[src/rtl/instr_decode_unit.sv]
// rtl/instr_decode_unit.sv - registered handshaked instruction decoder with two-byte wide-immediate assembly
// Optional feature macro: DECODE_ILLEGAL_TRAP_EN (adds the illegal output and trap decode)
module instr_decode_unit #(
    parameter int INSTR_W  = 8,
    parameter int OPCODE_W = 5,
    parameter logic [OPCODE_W-1:0] OP_LI  = 5'b00001,
    parameter logic [OPCODE_W-1:0] OP_LD  = 5'b00010,
    parameter logic [OPCODE_W-1:0] OP_ST  = 5'b00011,
    parameter logic [OPCODE_W-1:0] OP_LIX = 5'b00100
) (
    input  logic                        clk,
    input  logic                        reset,
    input  logic                        in_valid,
    output logic                        in_ready,
    input  logic [INSTR_W-1:0]          instr,
    output logic                        out_valid,
    input  logic                        out_ready,
    output logic [OPCODE_W-1:0]         opcode,
    output logic [INSTR_W-OPCODE_W-1:0] register,
    output logic [INSTR_W-1:0]          imm,
    output logic                        imm_wide,
    output logic                        is_alu_op,
    output logic                        is_mem_op,
    output logic                        mem_rw,
    output logic                        increment_pc
`ifdef DECODE_ILLEGAL_TRAP_EN
    ,
    output logic                        illegal
`endif
);

    localparam int FIELD_W = INSTR_W - OPCODE_W;

    typedef enum logic {
        S_OP  = 1'b0,
        S_EXT = 1'b1
    } state_t;

    state_t                r_state;
    state_t                w_state_nxt;

    logic                  r_out_valid;
    logic [OPCODE_W-1:0]   r_opcode;
    logic [FIELD_W-1:0]    r_register;
    logic [INSTR_W-1:0]    r_imm;
    logic                  r_imm_wide;
    logic                  r_is_alu_op;
    logic                  r_is_mem_op;
    logic                  r_mem_rw;

    logic [OPCODE_W-1:0]   r_pend_opcode;
    logic [FIELD_W-1:0]    r_pend_register;

    logic                  w_in_ready;
    logic                  w_consume;
    logic                  w_load;
    logic                  w_pend_load;

    logic [OPCODE_W-1:0]   w_byte_opcode;
    logic [FIELD_W-1:0]    w_byte_field;

    logic [OPCODE_W-1:0]   w_dec_opcode;
    logic [FIELD_W-1:0]    w_dec_register;
    logic [INSTR_W-1:0]    w_dec_imm;
    logic                  w_dec_imm_wide;
    logic                  w_dec_is_alu_op;
    logic                  w_dec_is_mem_op;
    logic                  w_dec_mem_rw;

`ifdef DECODE_ILLEGAL_TRAP_EN
    logic                  r_illegal;
    logic                  w_dec_illegal;
`endif

    // A byte may only be taken when the output register is empty or being drained this cycle.
    assign w_in_ready    = !r_out_valid || out_ready;
    assign w_consume     = in_valid && w_in_ready;
    assign w_byte_opcode = instr[INSTR_W-1 -: OPCODE_W];
    assign w_byte_field  = instr[FIELD_W-1:0];

    // Next-state logic: decide whether the consumed byte loads the output or is held as a pending LIX head.
    always_comb begin
        w_state_nxt = r_state;
        w_load      = 1'b0;
        w_pend_load = 1'b0;
        if (w_consume) begin
            case (r_state)
                S_OP: begin
                    if (w_byte_opcode == OP_LIX) begin
                        w_pend_load = 1'b1;
                        w_state_nxt = S_EXT;
                    end else begin
                        w_load = 1'b1;
                    end
                end
                S_EXT: begin
                    w_load      = 1'b1;
                    w_state_nxt = S_OP;
                end
                default: w_state_nxt = S_OP;
            endcase
        end
    end

    // Field decode: in S_EXT the opcode/register come from the pending head and the byte is the immediate.
    always_comb begin
        w_dec_opcode    = w_byte_opcode;
        w_dec_register  = w_byte_field;
        w_dec_imm       = {{OPCODE_W{1'b0}}, w_byte_field};
        w_dec_imm_wide  = 1'b0;
        if (r_state == S_EXT) begin
            w_dec_opcode   = r_pend_opcode;
            w_dec_register = r_pend_register;
            w_dec_imm      = instr;
            w_dec_imm_wide = 1'b1;
        end
        w_dec_is_alu_op = w_dec_opcode[OPCODE_W-1];
        w_dec_is_mem_op = (w_dec_opcode == OP_LD) || (w_dec_opcode == OP_ST);
        w_dec_mem_rw    = w_dec_is_mem_op && w_dec_opcode[0];
    end

`ifdef DECODE_ILLEGAL_TRAP_EN
    // Any non-ALU opcode outside the known set traps; class flags are already 0 for these codes.
    always_comb begin
        w_dec_illegal = !w_dec_opcode[OPCODE_W-1]
                        && (w_dec_opcode != '0)
                        && (w_dec_opcode != OP_LI)
                        && (w_dec_opcode != OP_LD)
                        && (w_dec_opcode != OP_ST)
                        && (w_dec_opcode != OP_LIX);
    end
`endif

    // State register and pending LIX head; reset discards any half-assembled instruction.
    always_ff @(posedge clk) begin
        if (reset) begin
            r_state         <= S_OP;
            r_pend_opcode   <= '0;
            r_pend_register <= '0;
        end else begin
            r_state <= w_state_nxt;
            if (w_pend_load) begin
                r_pend_opcode   <= w_byte_opcode;
                r_pend_register <= w_byte_field;
            end
        end
    end

    // Output register: a load wins over a drain; fields change only on load so a stalled result stays stable.
    always_ff @(posedge clk) begin
        if (reset) begin
            r_out_valid <= 1'b0;
            r_opcode    <= '0;
            r_register  <= '0;
            r_imm       <= '0;
            r_imm_wide  <= 1'b0;
            r_is_alu_op <= 1'b0;
            r_is_mem_op <= 1'b0;
            r_mem_rw    <= 1'b0;
`ifdef DECODE_ILLEGAL_TRAP_EN
            r_illegal   <= 1'b0;
`endif
        end else if (w_load) begin
            r_out_valid <= 1'b1;
            r_opcode    <= w_dec_opcode;
            r_register  <= w_dec_register;
            r_imm       <= w_dec_imm;
            r_imm_wide  <= w_dec_imm_wide;
            r_is_alu_op <= w_dec_is_alu_op;
            r_is_mem_op <= w_dec_is_mem_op;
            r_mem_rw    <= w_dec_mem_rw;
`ifdef DECODE_ILLEGAL_TRAP_EN
            r_illegal   <= w_dec_illegal;
`endif
        end else if (r_out_valid && out_ready) begin
            r_out_valid <= 1'b0;
        end
    end

    assign in_ready     = w_in_ready;
    assign increment_pc = w_consume;
    assign out_valid    = r_out_valid;
    assign opcode       = r_opcode;
    assign register     = r_register;
    assign imm          = r_imm;
    assign imm_wide     = r_imm_wide;
    assign is_alu_op    = r_is_alu_op;
    assign is_mem_op    = r_is_mem_op;
    assign mem_rw       = r_mem_rw;
`ifdef DECODE_ILLEGAL_TRAP_EN
    assign illegal      = r_illegal;
`endif

endmodule

[config.mk]
export PLATFORM = asap7
export DESIGN_NAME = instr_decode_unit
export DESIGN_NICKNAME = d
export VERILOG_FILES = /design/src/rtl/instr_decode_unit.sv
export SDC_FILE = /design/constraint.sdc
export NUM_CORES = 1
export LEC_CHECK = 0
export BUFFER_PORTS_ARGS = -buffer_cell BUFx2_ASAP7_75t_R
export CORE_AREA = 1 1 6.4 7.9
export CORNER = TC
export DETAILED_ROUTE_END_ITERATION = 10
export DIE_AREA = 0 0 7.4 8.9
export PLACE_DENSITY = 0.83
export SETUP_SLACK_MARGIN = 5.0
export SYNTH_ARGS = -nofsm -noshare
export SYNTH_HDL_FRONTEND = slang
export SYNTH_SLANG_ARGS = --single-unit
export TNS_END_PERCENT = 50
[constraint.sdc]
# times in ps, capacitances in fF
create_clock -name clk -period 410 [get_ports clk]
set_input_delay 41 -clock clk [delete_from_list [all_inputs] [get_ports clk]]
set_output_delay 41 -clock clk [all_outputs]
set_load 3 [all_outputs]
==> metrics.txt <==
hpwl dp 266 um; number of clock sinks 29; core area 36.1 um2; Antenna Diode Count 0; Die Outline Area around 66 um2; critical path endpoint category register; final setup violation count 0; kind of start point of the critical path register; period utilisation layout 73.3%; kind of critical path reg -> reg; Hold Buf Count CTS 0; gr usage total 7.14%; buffer levels on the longest clock path 2; count of buffers added by post-CTS timing repair for setup 0; flip-flop cell with the highest count after synthesis DFFHQNx1_ASAP7_75t_R; syn nets roughly 180; number of violations reported at the end of detailed-routing iteration 0 67; post-DR wirelength/cell roughly 1.4 um; share of the yosys chip area belonging to registers 42.2%; number of synthesis warnings 1; hold endpoint out_valid$_SDFFE_PP0P_; hold wc startpoint out_ready; FF+latch count, synth 29; number of antenna-violating nets in the routed design 0; count of nets after finishing 203; max-capacitance violation count 0; capture instance of the worst register-to-register path r_pend_register[2]$_SDFFE_PP0P_; cell area after technology mapping 20.0 um2; Cell Pwr Density about 7700 nW/um2; cell type with the largest total area after synthesis DFFHQNx1_ASAP7_75t_R; peak supply drop 2.85 mV; normalized max-slew margin 52.4%; clock insertion delay at the later pin of the skew report 51 ps; Final GP Congestion 0.490; ports placed on the boundary 35; slew at the pin closest to its max-slew limit between 150 and 200 ps; number of core rows 25; number of H-tree levels 2; data required time of the critical path 456 ps; top cells by area, synth DFFHQNx1_ASAP7_75t_R, AO21x1_ASAP7_75t_R, NOR2x1_ASAP7_75t_R; wire length of the first global-routing pass just under 600 um; reg-to-reg setup timing slack 110 ps; total grt overflow 0; timing-limited maximum frequency 3330 MHz; ratio of cells with drive above 1 in the final layout 35.4%; maximum net fanout on the critical path 17; unrepaired setup endpoints after global routing no; wire length after detailed routing about 350 um; first-pass iteration count of the detailed router 2; area growth from synthesis to layout 16.7%; number of pins with negative max-slew slack in the final report 0; clock root buffer master BUFx2_ASAP7_75t_R; Vias per Instance 5.94; number of instances in the synthesized netlist about 160; starting density of the core 55.6%; Fillers ~200; endpoints failing hold 0; post_cts resized 0; clock buffers created by TritonCTS 5; vias after detailed routing 1437; origin of the critical flop-to-flop path r_state$_SDFFE_PP0P_; Die Span Y 8.90 um; Layout Skew 4.48 ps; via count of the first global-routing pass approximately 1400; Hold Path Depth 3; clock slew at reported path FFs 28 ps; data arrival time of the worst path approximately 350 ps; number of distinct library cells after synthesis 27; Register-to-Register Path Depth 5; Async S/R FF share, synth 0%; Yosys top cell area share 42.2%; pin count of the biggest net entering global routing 25; most used standard cells in the synthesized netlist DFFHQNx1_ASAP7_75t_R, INVx1_ASAP7_75t_R, AO21x1_ASAP7_75t_R; clock tree from TritonCTS built; post-route setup TNS 0 ps; number of design rule violations left after detail routing 0; Final Critical Period between 300 and 400 ps; status completed; count of input and output buffers 34; average instance area after synthesis 0.123 um2; Die W 7.40 um; final core utilization 64.8%; Leak ~0.020 uW; class of the tightest hold or removal check in -> reg
[layout by cell type (no fill, tap or decap), types with 2 or more instances in the layout]
| master | instances |
|---|---|
| DFFHQNx1_ASAP7_75t_R | 29 |
| INVx1_ASAP7_75t_R | 29 |
| BUFx2_ASAP7_75t_R | 39 |
| AO21x1_ASAP7_75t_R | 21 |
| OR2x2_ASAP7_75t_R | 3 |
| AND3x1_ASAP7_75t_R | 2 |
| AO32x1_ASAP7_75t_R | 2 |
| NOR2x1_ASAP7_75t_R | 17 |
| BUFx4f_ASAP7_75t_R | 2 |
| AOI21x1_ASAP7_75t_R | 2 |
| OA211x2_ASAP7_75t_R | 8 |
| OR5x1_ASAP7_75t_R | 2 |
| NAND2x1_ASAP7_75t_R | 4 |
| AND2x2_ASAP7_75t_R | 5 |
| NAND2x2_ASAP7_75t_R | 2 |
| OR3x1_ASAP7_75t_R | 3 |
| OA21x2_ASAP7_75t_R | 3 |
| AND4x1_ASAP7_75t_R | 10 |
[flip-flops by register name, indices dropped and copies added, names as in the netlist]
signal,count
imm,8
opcode,5
r_pend_opcode,5
r_pend_register,3
register,3
imm_wide,1
is_mem_op,1
mem_rw,1
out_valid,1
r_state,1
[how the worst max path moves through the flow]
stage	start	endpoint	slack (ps)	cells after the start
floorplan	r_state$_SDFFE_PP0P_	r_state$_SDFFE_PP0P_	174	7
detailed placement	r_state$_SDFFE_PP0P_	r_pend_register[2]$_SDFFE_PP0P_	116	5
finish	r_state$_SDFFE_PP0P_	r_pend_register[2]$_SDFFE_PP0P_	110	5
global placement	r_state$_SDFFE_PP0P_	r_pend_register[0]$_SDFFE_PP0P_	124	5
CTS	r_state$_SDFFE_PP0P_	r_pend_register[2]$_SDFFE_PP0P_	111	5
global route	r_state$_SDFFE_PP0P_	r_pend_register[2]$_SDFFE_PP0P_	102	5
[critical path, stage by stage (launching register included)]
cell and delay, ps:
DFFHQNx1_ASAP7_75t_R 88, INVx3_ASAP7_75t_R 39, OR5x1_ASAP7_75t_R 58, BUFx3_ASAP7_75t_R 39, OR3x1_ASAP7_75t_R 33, OA211x2_ASAP7_75t_R 36
[power breakdown]
part           switching (uW)  internal, uW
sequential               2.39          88.0
clock                    28.2          31.3
combinational            17.5          13.6
total                    48.1           133
[kinds of logic (layout without fill, tap and decap cells)]
group	after synthesis	in the layout	share of synthesized area, %
AOI/OAI and AO/OA	38	38	19.1
buffers and inverters	45	74	14.3
DFF	29	29	42.2
and+or+nand+nor	51	51	24.4
[metal layers]
layer  share of wire, %  wire (um)  global-route usage [%]
M7                    0          0                       0
M6                    0          0                       0
M5                  5.7         20                    3.46
M4                   10         35                    4.13
M3                   48        167                    13.6
M2                   36        125                    13.8
[per-stage QoR]
step | hold WS [ps] | worst slack, ps | total power (uW) | cells | area [um2]
5_1_grt | 19.1 | 102 | 186 | 242 | 23.4
4_1_cts | 20.0 | 111 | 182 | 242 | 23.4
6_report | 20.5 | 110 | 181 | 242 | 23.4
2_1_floorplan | 52.5 | 174 | 119 | 163 | 20.0
3_5_place_dp | 56.4 | 116 | 125 | 234 | 22.6
3_3_place_gp | 55.3 | 124 | 125 | 234 | 22.6
[cell type report]
class,instances,area [um2],share of cell area (%)
Multi-Input combinational cell,89,8.72,37.3
Inverter,31,1.40,5.98
Timing Repair Buffer,35,2.57,11.0
Sequential cell,29,8.46,36.1
Tap cell,50,1.46,6.23
Clock buffer,8,0.802,3.43
Power figures use the tool's default switching activity.
